--- src/rtl/mb20_read_sequencer_if.sv ---
// Bundle of requester-side and MB20 MBUS-side signals around mb20_read_sequencer.
// parErr exists only when MB20_SEQ_PARITY_CHECK_EN is defined.
interface mb20_read_sequencer_if #(
  parameter int ADR_W = 22
);
  logic [1:0]       req;
  logic [ADR_W-1:0] reqAdr0;
  logic [ADR_W-1:0] reqAdr1;
  logic [0:3]       reqRq0;
  logic [0:3]       reqRq1;

  logic [1:0]       grant;
  logic [35:0]      wordOut;
  logic [1:0]       wordIdx;
  logic             wordValid;
  logic             done;
  logic             nxm;

  logic             memStart;
  logic             memRdRq;
  logic [0:3]       memRq;
  logic [ADR_W-1:0] memAdr;
  logic             memAdrHold;
  logic             memAckn;
  logic             memValid;
  logic [35:0]      memD;
  logic             memPar;

`ifdef MB20_SEQ_PARITY_CHECK_EN
  logic             parErr;
`endif

  // Sequencer side: consumes requests and memory responses, drives grant/data/MBUS.
  modport master (
`ifdef MB20_SEQ_PARITY_CHECK_EN
    output parErr,
`endif
    input  req, reqAdr0, reqAdr1, reqRq0, reqRq1,
           memAckn, memValid, memD, memPar,
    output grant, wordOut, wordIdx, wordValid, done, nxm,
           memStart, memRdRq, memRq, memAdr, memAdrHold
  );

  modport slave (
`ifdef MB20_SEQ_PARITY_CHECK_EN
    input  parErr,
`endif
    output req, reqAdr0, reqAdr1, reqRq0, reqRq1,
           memAckn, memValid, memD, memPar,
    input  grant, wordOut, wordIdx, wordValid, done, nxm,
           memStart, memRdRq, memRq, memAdr, memAdrHold
  );
endinterface

--- src/rtl/mb20_read_sequencer.sv ---
// Shares one MB20 MBUS read phase between two requesters: round-robin grant, START/RQ/ADR
// sequencing, edge-detected word capture and ACKN timeout (NXM).
// Optional MB20_SEQ_PARITY_CHECK_EN adds an odd-parity error strobe (parErr).
module mb20_read_sequencer #(
  parameter int ACK_TIMEOUT = 64,
  parameter int ADR_W       = 22
) (
  input  logic                 clk,
  input  logic                 reset,
  mb20_read_sequencer_if.master io_bus
);

  localparam int               TMR_W    = $clog2(ACK_TIMEOUT) + 1;
  localparam logic [TMR_W-1:0] TMR_LAST = TMR_W'(ACK_TIMEOUT - 1);

  typedef enum logic [1:0] {
    S_IDLE,
    S_START,
    S_XFER
  } state_t;

  state_t           r_state;
  state_t           w_nextState;

  logic [1:0]       r_grant;
  logic             r_prio;
  logic [ADR_W-1:0] r_adr;
  logic [0:3]       r_mask;
  logic [2:0]       r_expect;
  logic [2:0]       r_captured;
  logic [TMR_W-1:0] r_timer;
  logic             r_validQ;
  logic [35:0]      r_wordOut;
  logic [1:0]       r_wordIdx;
  logic             r_wordValid;
  logic             r_done;
  logic             r_nxm;

  logic             w_pick;
  logic [ADR_W-1:0] w_pickAdr;
  logic [0:3]       w_pickMask;
  logic [1:0]       w_pickGrant;
  logic             w_grantNow;
  logic             w_capture;
  logic             w_timeout;
  logic             w_finished;
  logic [1:0]       w_captureIdx;

  function automatic logic [2:0] countBits(input logic [0:3] mask);
    logic [2:0] n;
    n = '0;
    for (int j = 0; j < 4; j++) begin
      n = n + {2'b00, mask[j]};
    end
    return n;
  endfunction

  // Offset from the starting word of the k-th set mask bit (mask bit j = start word + j).
  function automatic logic [1:0] slotOf(input logic [0:3] mask, input logic [2:0] k);
    logic [2:0] seen;
    logic [1:0] pos;
    seen = '0;
    pos  = '0;
    for (int j = 0; j < 4; j++) begin
      if (mask[j]) begin
        if (seen == k) pos = 2'(j);
        seen = seen + 3'd1;
      end
    end
    return pos;
  endfunction

  always_comb begin
    w_pick = 1'b0;
    if (io_bus.req == 2'b11) w_pick = r_prio;
    else                     w_pick = io_bus.req[1];
    w_pickAdr   = w_pick ? io_bus.reqAdr1 : io_bus.reqAdr0;
    w_pickMask  = w_pick ? io_bus.reqRq1  : io_bus.reqRq0;
    w_pickGrant = w_pick ? 2'b10 : 2'b01;
  end

  // r_done blocks a re-grant so consecutive cycles always see one idle clock between them.
  assign w_grantNow   = (r_state == S_IDLE) && !r_done && (io_bus.req != 2'b00);
  assign w_capture    = (r_state != S_IDLE) && io_bus.memValid && !r_validQ &&
                        (r_captured != r_expect);
  assign w_timeout    = (r_state != S_IDLE) && (r_timer == TMR_LAST) &&
                        !w_capture && !io_bus.memAckn;
  assign w_finished   = (r_state == S_XFER) && (r_captured == r_expect);
  assign w_captureIdx = r_adr[1:0] + slotOf(r_mask, r_captured);

  always_ff @(posedge clk or posedge reset) begin
    if (reset) r_state <= S_IDLE;
    else       r_state <= w_nextState;
  end

  always_comb begin
    w_nextState = r_state;
    case (r_state)
      S_IDLE: begin
        if (w_grantNow && (w_pickMask != 4'b0000)) w_nextState = S_START;
      end
      S_START: begin
        if (w_timeout)               w_nextState = S_IDLE;
        else if (io_bus.memAckn)     w_nextState = S_XFER;
      end
      S_XFER: begin
        if (w_finished || w_timeout) w_nextState = S_IDLE;
      end
      default: w_nextState = S_IDLE;
    endcase
  end

  always_comb begin
    io_bus.memStart   = 1'b0;
    io_bus.memAdrHold = 1'b0;
    io_bus.memRdRq    = 1'b0;
    io_bus.memRq      = 4'b0000;
    io_bus.memAdr     = '0;
    if (r_state == S_START) begin
      io_bus.memStart   = 1'b1;
      io_bus.memAdrHold = 1'b1;
    end
    if (r_state != S_IDLE) begin
      io_bus.memRdRq = 1'b1;
      io_bus.memRq   = r_mask;
      io_bus.memAdr  = r_adr;
    end
  end

  always_ff @(posedge clk or posedge reset) begin
    if (reset) begin
      r_grant     <= 2'b00;
      r_prio      <= 1'b0;
      r_adr       <= '0;
      r_mask      <= 4'b0000;
      r_expect    <= '0;
      r_captured  <= '0;
      r_timer     <= '0;
      r_validQ    <= 1'b0;
      r_wordOut   <= '0;
      r_wordIdx   <= '0;
      r_wordValid <= 1'b0;
      r_done      <= 1'b0;
      r_nxm       <= 1'b0;
    end else begin
      r_validQ    <= io_bus.memValid;
      r_wordValid <= w_capture;
      r_done      <= 1'b0;
      r_nxm       <= 1'b0;
      if (w_capture) begin
        r_wordOut  <= io_bus.memD;
        r_wordIdx  <= w_captureIdx;
        r_captured <= r_captured + 3'd1;
      end
      case (r_state)
        S_IDLE: begin
          if (w_grantNow) begin
            r_grant    <= w_pickGrant;
            r_prio     <= ~w_pick;
            r_adr      <= w_pickAdr;
            r_mask     <= w_pickMask;
            r_expect   <= countBits(w_pickMask);
            r_captured <= '0;
            r_timer    <= '0;
            if (w_pickMask == 4'b0000) r_done <= 1'b1;
          end else begin
            r_grant <= 2'b00;
          end
        end
        S_START, S_XFER: begin
          if (io_bus.memAckn || w_capture) r_timer <= '0;
          else                             r_timer <= r_timer + TMR_W'(1);
          if (w_finished || w_timeout) begin
            r_done  <= 1'b1;
            r_nxm   <= !w_finished;
            r_grant <= 2'b00;
          end
        end
        default: r_grant <= 2'b00;
      endcase
    end
  end

`ifdef MB20_SEQ_PARITY_CHECK_EN
  logic r_parErr;

  // Odd parity: memPar should equal the inverted XOR of the data word.
  always_ff @(posedge clk or posedge reset) begin
    if (reset) r_parErr <= 1'b0;
    else       r_parErr <= w_capture && (io_bus.memPar != ~^io_bus.memD);
  end

  assign io_bus.parErr = r_parErr;
`endif

  assign io_bus.grant     = r_grant;
  assign io_bus.wordOut   = r_wordOut;
  assign io_bus.wordIdx   = r_wordIdx;
  assign io_bus.wordValid = r_wordValid;
  assign io_bus.done      = r_done;
  assign io_bus.nxm       = r_nxm;

endmodule

--- src/flat_wrapper.sv ---
// flat-port wrapper written by rule: the top's interface ports become plain ports
module mb20_read_sequencer_flat 
#(
  parameter int ACK_TIMEOUT = 64,
  parameter int ADR_W       = 22
)
  (clk, reset, io_bus_req, io_bus_reqAdr0, io_bus_reqAdr1, io_bus_reqRq0, io_bus_reqRq1, io_bus_memAckn, io_bus_memValid, io_bus_memD, io_bus_memPar, io_bus_grant, io_bus_wordOut, io_bus_wordIdx, io_bus_wordValid, io_bus_done, io_bus_nxm, io_bus_memStart, io_bus_memRdRq, io_bus_memRq, io_bus_memAdr, io_bus_memAdrHold);
  mb20_read_sequencer_if #(.ADR_W(ADR_W)) io_bus_i ();
  input  logic clk;
  input  logic reset;
  input wire logic [$bits(io_bus_i.req)-1:0] io_bus_req;
  input wire logic [$bits(io_bus_i.reqAdr0)-1:0] io_bus_reqAdr0;
  input wire logic [$bits(io_bus_i.reqAdr1)-1:0] io_bus_reqAdr1;
  input wire logic [$bits(io_bus_i.reqRq0)-1:0] io_bus_reqRq0;
  input wire logic [$bits(io_bus_i.reqRq1)-1:0] io_bus_reqRq1;
  input wire logic [$bits(io_bus_i.memAckn)-1:0] io_bus_memAckn;
  input wire logic [$bits(io_bus_i.memValid)-1:0] io_bus_memValid;
  input wire logic [$bits(io_bus_i.memD)-1:0] io_bus_memD;
  input wire logic [$bits(io_bus_i.memPar)-1:0] io_bus_memPar;
  output wire logic [$bits(io_bus_i.grant)-1:0] io_bus_grant;
  output wire logic [$bits(io_bus_i.wordOut)-1:0] io_bus_wordOut;
  output wire logic [$bits(io_bus_i.wordIdx)-1:0] io_bus_wordIdx;
  output wire logic [$bits(io_bus_i.wordValid)-1:0] io_bus_wordValid;
  output wire logic [$bits(io_bus_i.done)-1:0] io_bus_done;
  output wire logic [$bits(io_bus_i.nxm)-1:0] io_bus_nxm;
  output wire logic [$bits(io_bus_i.memStart)-1:0] io_bus_memStart;
  output wire logic [$bits(io_bus_i.memRdRq)-1:0] io_bus_memRdRq;
  output wire logic [$bits(io_bus_i.memRq)-1:0] io_bus_memRq;
  output wire logic [$bits(io_bus_i.memAdr)-1:0] io_bus_memAdr;
  output wire logic [$bits(io_bus_i.memAdrHold)-1:0] io_bus_memAdrHold;
  assign io_bus_i.req = io_bus_req;
  assign io_bus_i.reqAdr0 = io_bus_reqAdr0;
  assign io_bus_i.reqAdr1 = io_bus_reqAdr1;
  assign io_bus_i.reqRq0 = io_bus_reqRq0;
  assign io_bus_i.reqRq1 = io_bus_reqRq1;
  assign io_bus_i.memAckn = io_bus_memAckn;
  assign io_bus_i.memValid = io_bus_memValid;
  assign io_bus_i.memD = io_bus_memD;
  assign io_bus_i.memPar = io_bus_memPar;
  assign io_bus_grant = io_bus_i.grant;
  assign io_bus_wordOut = io_bus_i.wordOut;
  assign io_bus_wordIdx = io_bus_i.wordIdx;
  assign io_bus_wordValid = io_bus_i.wordValid;
  assign io_bus_done = io_bus_i.done;
  assign io_bus_nxm = io_bus_i.nxm;
  assign io_bus_memStart = io_bus_i.memStart;
  assign io_bus_memRdRq = io_bus_i.memRdRq;
  assign io_bus_memRq = io_bus_i.memRq;
  assign io_bus_memAdr = io_bus_i.memAdr;
  assign io_bus_memAdrHold = io_bus_i.memAdrHold;
  mb20_read_sequencer #(.ACK_TIMEOUT(ACK_TIMEOUT), .ADR_W(ADR_W)) u_core (.clk(clk), .reset(reset), .io_bus(io_bus_i));
endmodule
--- config.mk ---
export PLATFORM = asap7
export DESIGN_NAME = mb20_read_sequencer_flat
export DESIGN_NICKNAME = d
export VERILOG_FILES = /design/src/rtl/mb20_read_sequencer_if.sv /design/src/rtl/mb20_read_sequencer.sv /design/src/flat_wrapper.sv
export SDC_FILE = /design/constraint.sdc
export NUM_CORES = 1
export LEC_CHECK = 0
export ABC_CLOCK_PERIOD_IN_PS = 910
export BUFFER_PORTS_ARGS = -buffer_cell BUFx2_ASAP7_75t_R
export CORE_MARGIN = 1.2
export CORE_UTILIZATION = 55
export CORNER = TC
export CTS_CLUSTER_DIAMETER = 15
export DETAILED_ROUTE_END_ITERATION = 8
export PLACE_DENSITY = 0.85
export SLEW_MARGIN = 20
export SYNTH_ARGS = -nofsm -noshare
export SYNTH_HDL_FRONTEND = slang
export SYNTH_SLANG_ARGS = --single-unit
--- constraint.sdc ---
# times in ps, capacitances in fF
create_clock -name clk -period 910 [get_ports clk]
set_clock_uncertainty 20 [all_clocks]
set_input_delay 91 -clock clk [delete_from_list [all_inputs] [get_ports clk]]
set_output_delay 91 -clock clk [all_outputs]
set_load 0.5 [all_outputs]
After elaboration in Yosys (flattened, before gate mapping)
Index checks and enable logic that the tools add are counted.

Register bits after elaboration: 86. Output and inout bits: 72.

Add/sub/neg operators: 8. Equal/unequal tests: 14. Multiplexer cells: 36. Bitwise gates (word level): 1. Reductions and logical operators: 27.

Operators with widths (number): 22-bit 2-to-1 mux (2); 2-bit 2-to-1 mux (11); 3-bit 2-to-1 mux (5); 7-bit 2-to-1 mux (2); 7-bit case mux with 2 select lines (1); 1-bit logical AND (10); 1-bit 2-to-1 mux (10); 3-bit equality test (3); 4-bit 2-to-1 mux (2); 7-bit by 1-bit adder with 7-bit output, second input constant (1); 7-bit by 6-bit equality test with 1-bit output, second input constant (1); 3-bit by 1-bit adder with 3-bit output (2); 3-bit by 1-bit adder with 3-bit output, second input constant (2); 2-bit case mux with 3 select lines (1); 2-bit nonzero test (3); 1-bit logical NOT (5); 2-bit equality test, second input constant (2); 4-bit logical NOT (1); 2-bit by 1-bit != test with 1-bit output, second input constant (2); 2-bit != test, second input constant (2); 2-bit case mux with 2 select lines (1); 2-bit AND reduction (2); 4-bit nonzero test (1); 1-bit by 3-bit equality test with 1-bit output (1); 12 further kinds (13).

Longest topological paths before layout
Gate-level depths: netlist of run 1.

Depth after elaboration: 10. Depth in mapped cells: 9. Depth with buffers taken out: 9.

Worst setup path after synthesis of run 1
No wires, ideal clock.

Path kind: input to register. Start point: in io_bus_req[1]. End point: reg u_core.r_expect[0]. Arrival: 293.9 ps. Data required time: 865.3 ps. Setup slack: 571.4 ps. Cell stages on the path: 8. Cell sequence: INVx1 -> AOI21x1 -> AND2x2 -> AO21x1 -> XOR2x2 -> FAx1 -> AND3x1 -> AOI21x1.

Cells in the longest elaborated chain, start to end: 6. Elaborated cells between the ends (all ways): 9. Classes of those cells: 3 x add/sub; 1 x eq/ne; 2 x mux; 3 x reduce/logical.

RTL lines: start: declaration (RTL line flat_wrapper.sv:11) `input wire logic [$bits(io_bus_i.req)-1:0] io_bus_req;`; 2-bit equality test (RTL line mb20_read_sequencer.sv:75) `if (io_bus.req == 2'b11) w_pick = r_prio;`; 1-bit 2-to-1 mux (RTL line mb20_read_sequencer.sv:75); 4-bit 2-to-1 mux (RTL line mb20_read_sequencer.sv:78) `w_pickMask = w_pick ? io_bus.reqRq1 : io_bus.reqRq0;`; 1-bit by 1-bit adder with 2-bit output (RTL line mb20_read_sequencer.sv:53) `n = n + {2'b00, mask[j]};`; 3-bit by 1-bit adder with 3-bit output (2 in a row) (RTL line mb20_read_sequencer.sv:53); end signal: assignment (RTL line mb20_read_sequencer.sv:162) `r_expect <= countBits(w_pickMask);`; end: declaration (RTL line mb20_read_sequencer.sv:29) `logic [2:0] r_expect;`.

Parallel ways exist; a longest one is shown, timed or not. A chain may end at the register's enable or synchronous reset.

Worst setup path after layout of run 1
Start point: reg u_core.r_captured[0]. End point: reg u_core.r_timer[6].

Cells in the longest elaborated chain, start to end: 5.

RTL lines: start: declaration (RTL line mb20_read_sequencer.sv:30) `logic [2:0] r_captured;`; start signal: assignment (RTL line mb20_read_sequencer.sv:153) `r_captured <= r_captured + 3'd1;`; 3-bit != test (RTL line mb20_read_sequencer.sv:85) `(r_captured != r_expect);`; 1-bit logical AND (RTL line mb20_read_sequencer.sv:84) `assign w_capture = (r_state != S_IDLE) && io_bus.memValid && !r_validQ &&`; 1-bit logical OR (RTL line mb20_read_sequencer.sv:171) `if (io_bus.memAckn || w_capture) r_timer <= '0;`; 7-bit 2-to-1 mux (RTL line mb20_read_sequencer.sv:171); 7-bit case mux with 2 select lines (RTL line mb20_read_sequencer.sv:155) `case (r_state)`; end signal: assignment (RTL line mb20_read_sequencer.sv:172) `else r_timer <= r_timer + TMR_W'(1);`; end: declaration (RTL line mb20_read_sequencer.sv:31) `logic [TMR_W-1:0] r_timer;`.

Every way passes these cells.

==> results of run 1 <==
## sequential cells by signal, indices dropped and copies added, names as in the netlist
register / cells
u_core.io_bus.wordOut: 36
u_core.r_adr: 22
u_core.r_timer: 7
u_core.r_mask: 4
u_core.r_captured: 3
u_core.r_expect: 3
u_core.io_bus.grant: 2
u_core.io_bus.wordIdx: 2
u_core.r_state: 2
u_core.io_bus.done: 1
u_core.io_bus.nxm: 1
u_core.io_bus.wordValid: 1
u_core.r_prio: 1
u_core.r_validQ: 1
## worst max-delay path by stage
| stage | to | slack, ps | depth (start not counted) |
|---|---|---|---|
| floorplan | u_core.r_expect[0] | 571 | 8 |
| global placement | u_core.io_bus.grant[0] | 436 | 8 |
| detailed placement | u_core.io_bus.grant[0] | 431 | 8 |
| CTS | u_core.io_bus.grant[1] | 429 | 8 |
| global route | u_core.r_timer[4] | 412 | 6 |
| finish | u_core.r_timer[6] | 430 | 6 |
## placed cells by master (no fill, tap or decap), drive strengths merged, types with 3 or more instances in the layout
master,n
OR3,7
OA21,43
AOI21,26
NAND2,33
TIEHI,86
BUF,178
AO21,52
OA211,23
DFFASRHQN,86
XNOR2,7
AND2,15
AO31,3
NAND3,5
INV,92
OR4,6
NOR2,25
XOR2,8
AND3,7
## stage by stage
stage	worst slack, ps	hold WS [ps]	util [%]
3_3_place_gp	436	37.9	70.3
4_1_cts	429	3.73	71.7
6_report	430	5.89	71.7
5_1_grt	412	1.34	71.7
2_1_floorplan	571	35.6	-
3_5_place_dp	431	37.5	70.3
## kinds of logic (layout without fill, tap and decap cells)
group,count (synthesis),in the layout,share of synthesized area [%]
other,1,86,0.0648
xor gates and xnor gates,15,15,3.61
adders and majority gates,2,2,0.497
DFF,86,86,48.3
and+or+nand+nor,105,105,14.8
AOI/OAI and AO/OA,152,152,23.7
buffers and inverters,116,270,9.01
## cells in the mapped netlist, types with 2 or more instances
| master | number |
|---|---|
| OR2x2 | 2 |
| AO32x1 | 2 |
| AND2x2 | 14 |
| AOI21x1 | 26 |
| OR3x1 | 6 |
| AO21x1 | 51 |
| OAI22x1 | 2 |
| OA21x2 | 43 |
| NAND2x1 | 32 |
| NOR2x1 | 25 |
| NAND3x1 | 5 |
| DFFASRHQNx1 | 86 |
| XNOR2x2 | 5 |
| BUFx2 | 29 |
| AO31x2 | 3 |
| AND3x1 | 7 |
| OR4x1 | 6 |
| OA211x2 | 23 |
| XNOR2x1 | 2 |
| INVx1 | 84 |
| XOR2x2 | 8 |
| NOR3x1 | 2 |
## routing by layer
| metal | global-route usage, % | routed length [um] |
|---|---|---|
| M7 | 0 | 0 |
| M4 | 3.54 | 172 |
| M3 | 18.3 | 659 |
| M5 | 4.14 | 98 |
| M6 | 0 | 0 |
| M2 | 20.7 | 477 |
## critical path, cell delays in order, from the launching register on
cell and delay (ps):
DFFASRHQNx1 86, XOR2x2 40, OR3x2 81, NAND2x2 116
AND3x1 46, AO21x2 27, AO32x1 27
## layout make-up
class	count	area, sq um	area share (%)
Clock buffer	10	1.09	1.28
Clock inverter	6	0.554	0.650
Inverter	86	3.83	4.50
Multi-Input combinational cell	274	28.8	33.8
Sequential cell	86	32.6	38.2
Tap cell	80	2.33	2.74
Tie cell	86	3.76	4.41
Timing Repair Buffer	168	12.3	14.4
## where the power goes
| group | leakage (nW) | switching (mW) | internal (mW) |
|---|---|---|---|
| registers | 15.4 | 0.0337 | 0.182 |
| logic | 37.9 | 0.160 | 0.173 |
| clock network | 1.98 | 0.0400 | 0.0251 |
==> results_dict.tcl, run 1 <==
set metrics [dict create \
    status "completed" \
    cts_tree "done" \
    dp_cells 780 \
    dpl-instance-area_sq_um 83.6 \
    cts_setup_buffers 0 \
    drv_cap 0 \
    finalMaxSlewViolations 0 \
    worstHoldStart "io_bus_memValid" \
    initialDrtViolationCount 122 \
    period_minus_slack_ps 480 \
    final.setup.tns_ps 0 \
    instances_no_fill 796 \
    ys_async_sr_fraction_pct 100 \
    grt_max_degree 66 \
    synth_flop_cell "DFFASRHQNx1" \
    clkTransAtPathRegs_ps 28 \
    grt_pass1_wl_mm 2.27 \
    fin_crit_sh_pct 52.7 \
    rows 40 \
    first_global_vias 4932 \
    route.detailed.drc 0 \
    syn_inst 477 \
    final_nets 807 \
    arrival_ps 506 \
    fmax_mhz 2080 \
    netlist_top_cells_area "DFFASRHQNx1 48%, AO21x1 6.6%, OA21x2 6.5%" \
    vias 5050 \
    postLayoutCellArea_sq_um 85.3 \
    cts_buffer_depth 2 \
    cp_max_fo 43 \
    grt.overflow.total 0 \
    htreeDepth 3 \
    globalplace.congestion 0.549 \
    drtAntennaViolNets 0 \
    syn-cell-area_sq_um 67.5 \
    rsz0062_at_grt "no" \
    initial_core_util_pct 56.7 \
    rrSetupSlack_ps 430 \
    total_power_mw 0.614 \
    layout-drive-gt1-share_pct 40.8 \
    finalHoldViolations 0 \
    yosysUniqueCellTypes 36 \
    crit_required_ps 936 \
    r2r_start "u_core.r_captured[0]" \
    hold_end "u_core.r_validQ" \
    io_buffers 165 \
    powerDensity_nw_per_um2 7200 \
    leakage_nw 55.4 \
    r2r-end "u_core.r_timer[6]" \
    reg2reg_depth 6 \
    cts_buffers 9 \
    tightest_slew_ps 205 \
    synth_top_area_share_pct 48.3 \
    via_per_inst 6.34 \
    die_width_um 13.5 \
    finalSetupViolCount 0 \
    syn_avg_cell_area_sq_um 0.142 \
    hold_depth 1 \
    num_antenna_cells 0 \
    maxSlewHeadroom_pct 35.9 \
    hold_path.class "in2reg" \
    max-vdd-ir-drop_uv 3340 \
    insertion_delay_ps 64 \
    core_region_area_sq_um 119 \
    cts_hold_buf 0 \
    synth_top_area_cell "DFFASRHQNx1" \
    postCtsResizedCells 0 \
    yosysSeqAreaShare_pct 48.3 \
    critPathLaunch "u_core.r_captured[0]" \
    dieArea_sq_um 182 \
    grt_use_total_pct 9.45 \
    dr.pass1.iters 4 \
    startpoint_type "flip-flop" \
    critPathKind "reg2reg" \
    dieHeight_um 13.5 \
    clock_sinks 86 \
    cts_root_buf "BUFx4" \
    dp_hpwl_mm 1.09 \
    yosysWarnings 1 \
    num-fill-cells 606 \
    io_pins 167 \
    totalWireLength_mm 1.41 \
    endpoint_kind "flip-flop" \
    wl_per_cell_um 1.77 \
    area_growth_pct 26.3 \
    ys_seq_elements 86 \
]
Note: power is estimated with default switching activity, not from simulation.
==> inputs of run 2 (changes only) <==
Settings changed: ABC_CLOCK_PERIOD_IN_PS 910 to 430, CORE_UTILIZATION 55 to 48, PLACE_DENSITY 0.85 to 0.79.
Clock period 910 ps to 430 ps, I/O delays scaled along.
==> run 2 against run 1 <==
Flip-flop and latch count stayed put. Critical path depth unchanged. Die area increased by 12%. Clock power rose by 110%. Largest cell class unchanged. Highest routed layer unchanged.
==> results_dict.tcl, run 2 (synthesized netlist as in run 1, its figures left out) <==
set metrics [dict create \
    io_pins 167 \
    wl_per_cell_um 1.71 \
    cts_setup_buffers 0 \
    initial_core_util_pct 49.4 \
    insertion_delay_ps 64 \
    arrival_ps 380 \
    rrSetupSlack_ps 72 \
    max-vdd-ir-drop_uv 4850 \
    clkTransAtPathRegs_ps 26 \
    cts_tree "done" \
    layout-drive-gt1-share_pct 49.8 \
    final.setup.tns_ps 0 \
    leakage_nw 65.1 \
    grt_pass1_wl_mm 2.59 \
    dr.pass1.iters 4 \
    final_nets 936 \
    cts_buffers 9 \
    route.detailed.drc 0 \
    dieHeight_um 14.3 \
    maxSlewHeadroom_pct 48.8 \
    vias 5650 \
    first_global_vias 5570 \
    grt_max_degree 53 \
    die_width_um 14.3 \
    final_common_cell "BUFx2" \
    total_power_mw 1.35 \
    wl_m4_um 162 \
    dieArea_sq_um 203 \
    dp_hpwl_mm 1.12 \
    num_antenna_cells 0 \
    area_growth_pct 40.6 \
    status "completed" \
    powerDensity_nw_per_um2 14200 \
    hold_path.class "in2async" \
    drtAntennaViolNets 0 \
    fmax_mhz 2790 \
    endpoint_kind "flip-flop" \
    grt.overflow.total 0 \
    startpoint_type "flip-flop" \
    htreeDepth 3 \
    largest_reg_flops 36 \
    cts_buffer_depth 2 \
    core_region_area_sq_um 137 \
    cp_max_fo 38 \
    via_per_inst 6.08 \
    io_buffers 165 \
    dr_wl_m3_um 804 \
    initialDrtViolationCount 136 \
    final_cell_mix "290 x BUFx2, 86 x DFFASRHQNx1, 86 x TIEHIx1, 83 x INVx1, 50 x AO21x1" \
    totalWireLength_mm 1.59 \
    fin_crit_sh_pct 83.3 \
    num-fill-cells 695 \
    cts_root_buf "BUFx4" \
    clock_sinks 86 \
    period_minus_slack_ps 358 \
    globalplace.congestion 0.550 \
    grt_use_total_pct 9.62 \
    tightest_slew_ps 164 \
    finalMaxSlewViolations 0 \
    critPathKind "reg2reg" \
    wl_m2_um 531 \
    crit_required_ps 452 \
    finalSetupViolCount 0 \
    rsz0062_at_grt "no" \
    finalHoldViolations 0 \
    drv_cap 0 \
    rows 43 \
]
==> run 2: cell types whose count changed in the layout (fill, tap and decap cells not counted) <==
cell / before / now
BUFx2: 165 / 290
BUFx3: 3 / 7
INVx5: 2 / 0
BUFx10: 0 / 1
BUFx6f: 0 / 1
INVx3: 2 / 3
INVx4: 2 / 1
INVx6: 1 / 0
==> run 2: worst max-delay path: stages (launching register included) <==
cell         delay (ps)
DFFASRHQNx1          85
XOR2x2               43
OR3x2                21
BUFx3                54
NOR3x1               50
OR3x1                44
OAI22x1              17
==> run 2: where the power goes <==
| group | switching, mW | total, mW | internal, mW |
|---|---|---|---|
| clock | 0.0766 | 0.137 | 0.0602 |
| sequential | 0.0715 | 0.457 | 0.385 |
| combinational | 0.355 | 0.758 | 0.403 |
| total | 0.503 | 1.35 | 0.849 |
==> run 2: cell type report <==
cell class	count	area, sq um	area share (%)
clock buffers	12	1.37	1.44
clock inverters	3	0.219	0.230
inverters	86	3.83	4.04
multi-input cells	274	28.8	30.3
flip-flops and latches	86	32.6	34.3
well taps	86	2.51	2.64
tie cells	86	3.76	3.96
repair buffers	297	21.8	23.0
==> run 2: metal layers <==
| layer | part of all wire, % | GRT usage (%) | up-vias |
|---|---|---|---|
| M1 | - | - | 2176 |
| M7 | 0 | 0 | - |
| M2 | 33 | 19.4 | 2972 |
| M3 | 51 | 20.2 | 409 |
| M6 | 0 | 0 | 0 |
| M4 | 10 | 3.16 | 93 |
| M5 | 5.7 | 4.31 | 0 |
==> run 2: what timing repair did <==
action                                 4_1_cts  5_1_grt
endpoints found under the hold margin       96        0
hold buffers                               124        0
gates resized for setup                      0        0
setup endpoints to repair                    0        0
==> run 2: metrics by stage <==
stage | hold slack (ps) | cells | utilization (%) | worst slack [ps] | instance area, sq um
final | 3.26 | 930 | 69.4 | 71.8 | 94.9
after CTS | 3.52 | 930 | 69.4 | 72.4 | 94.9
after global placement | 30.0 | 791 | 61.7 | 78.2 | 84.3
after global routing | 0.440 | 930 | 69.4 | 59.5 | 94.9
after detailed placement | 30.2 | 791 | 61.7 | 76.1 | 84.3
after floorplan | 12.6 | 562 | - | 121 | 71.2
==> run 2: path summary, 6_finish.rpt <==
kind | from | end | cells past startpoint
max in group asynchronous | reset | u_core.r_adr[19] | 4
max | u_core.r_captured[0] | u_core.io_bus.grant[1] | 6
min reg2reg | u_core.r_adr[1] | u_core.r_adr[1] | 1
min in group clk | io_bus_memAckn | u_core.r_state[0] | 4
max reg2reg | u_core.r_captured[0] | u_core.io_bus.grant[1] | 6
min | reset | u_core.io_bus.wordOut[11] | 3
==> inputs of run 3 (changes only) <==
Settings changed: ABC_CLOCK_PERIOD_IN_PS 430 to 300.
Clock period 430 ps to 300 ps, I/O delays scaled along.
==> run 3 against run 2 <==
The flow now finishes with violations (negative setup slack). Core utilization grew 6.4 points. Cell area grew 9.3%. Fmax rose by 18%. Worst hold slack worse by 0.64 ps. Clock power is 35% higher. Final cell count increased by 11%. Worst setup slack worse by 76 ps. Die area unchanged. Clock-buffer cell count fell by 1. Sequential share of layout area shrank 2.9 points. Flip-flop and latch count unchanged. Critical endpoint is now u_core.r_adr[3]. Largest power group unchanged.
==> results_dict.tcl, run 3 (synthesized netlist as in run 1, its figures left out) <==
set metrics [dict create \
    largest_reg_flops 36 \
    hold_depth 5 \
    dr.pass1.iters 4 \
    vias 6351 \
    status "finished, violations left" \
    layout-drive-gt1-share_pct 55.9 \
    cts_root_buf "BUFx4" \
    reg2reg_depth 7 \
    initialDrtViolationCount 136 \
    period_minus_slack_ps 304 \
    fmax_mhz 3290 \
    p_seq_share_pct 30.6 \
    area_growth_pct 53.7 \
    startpoint_type "flip-flop" \
    drv_cap 0 \
    dieHeight_um 14.3 \
    cts_buffers 9 \
    final_cell_mix "368 x BUFx2, 86 x DFFASRHQNx1, 86 x TIEHIx1, 83 x INVx1, 48 x AO21x1" \
    crit_required_ps 328 \
    internal_power_mw 1.32 \
    finalMaxSlewViolations 0 \
    io_buffers 165 \
    rows 43 \
    p_sw_share_pct 37.5 \
    violations "negative setup slack" \
    htreeDepth 3 \
    grt_use_total_pct 10.4 \
    arrival_ps 332 \
    rsz0062_at_grt "yes" \
    globalplace.congestion 0.604 \
    max-vdd-ir-drop_uv 7550 \
    power_frac_comb_pct 60.7 \
    grt_pass1_wl_mm 2.84 \
    initial_core_util_pct 49.4 \
    route.detailed.drc 0 \
    hold_path.class "in2reg" \
    pwr-share-clk_pct 8.7 \
    totalWireLength_mm 1.89 \
    dp_hpwl_mm 1.17 \
    wl_per_cell_um 1.83 \
    finalHoldViolations 0 \
    leakage_nw 75.0 \
    insertion_delay_ps 64 \
    final_nets 1036 \
    num-fill-cells 587 \
    powerDensity_nw_per_um2 20400 \
    clkTransAtPathRegs_ps 26 \
    grt.overflow.total 0 \
    via_per_inst 6.16 \
    first_global_vias 6052 \
    grt_max_degree 87 \
    finalSetupViolCount 1 \
    final.setup.tns_ps -3.76 \
    final_common_cell "BUFx2" \
    clock_sinks 86 \
    drtAntennaViolNets 0 \
    total_power_mw 2.12 \
    io_pins 167 \
    cts_tree "done" \
    die_width_um 14.3 \
    power_switching_mw 0.794 \
    maxSlewHeadroom_pct 50.6 \
    layout_setup_ws_ps -3.76 \
    dieArea_sq_um 203 \
    fin_crit_sh_pct 101 \
    tightest_slew_ps 158 \
    endpoint_kind "flip-flop" \
    num_antenna_cells 0 \
    core_region_area_sq_um 137 \
    cts_buffer_depth 2 \
    cp_max_fo 40 \
    critPathKind "reg2reg" \
]
run 3: final timing paths:
kind                                        startpoint                         to  slack [ps]
worst max-delay path                     u_core.r_prio            u_core.r_adr[3]          -4
worst min-delay path                 io_bus_reqAdr0[0]            u_core.r_adr[0]           3
worst max register to register           u_core.r_prio            u_core.r_adr[3]          -4
min in group asynchronous                        reset  u_core.io_bus.wordOut[12]          13
max in group asynchronous                        reset          u_core.r_timer[3]         196
worst min register to register  u_core.io_bus.grant[0]     u_core.io_bus.grant[0]          39
run 3: metal layers:
metal,global-route usage [%],vias to the layer above,wire (um)
M1,-,2376,-
M2,22.0,3386,606
M3,21.5,477,970
M4,2.65,112,185
M5,5.05,0,129
M6,0,0,0
M7,0,-,0
run 3: per-stage QoR:
step                      utilization [%]  worst slack, ps  cells  hold WS (ps)  instance area, sq um
final                                75.9            -3.76   1031          2.62                   104
after global routing                 75.9            -7.00   1031         -1.27                   104
after CTS                            73.2           0.0284    992         -3.53                   100
after detailed placement             63.0            -7.29    808          17.1                  86.1
after global placement               63.0            -4.13    808          17.0                  86.1
after floorplan                         -           -0.521    562        -0.376                  71.3
run 3: power groups by stage:
stage	combinational, mW	clock (mW)	sequential, mW
final	1.28	0.185	0.647
after global routing	1.34	0.196	0.655
after CTS	1.22	0.186	0.644
after detailed placement	1.09	0	0.657
after global placement	1.08	0	0.653
after floorplan	0.795	0	0.650
run 3: area by class of cell:
class	count	area [sq um]	share of cell area, %
flip-flops and latches	86	32.6	31.4
repair buffers	397	30.1	29.0
multi-input cells	274	29.4	28.4
inverters	86	3.83	3.70
tie cells	86	3.76	3.63
well taps	86	2.51	2.42
clock buffers	11	1.06	1.03
clock inverters	5	0.423	0.408
run 3: worst max-delay path, stage by stage, from the launching register on:
cell,delay (ps)
DFFASRHQNx1,71
AO21x2,35
BUFx10,33
NAND2x1,18
OA211x2,41
BUFx2,22
AOI21x1,11
BUFx2,20
run 3: repair_timing:
action,4_1_cts,5_1_grt
hold buffers,166,35
pin swaps,4,18
hold endpoints to repair,151,35
cloned,0,0
gates resized for setup,7,11
setup endpoints to repair,40,89
setup buffers,2,4
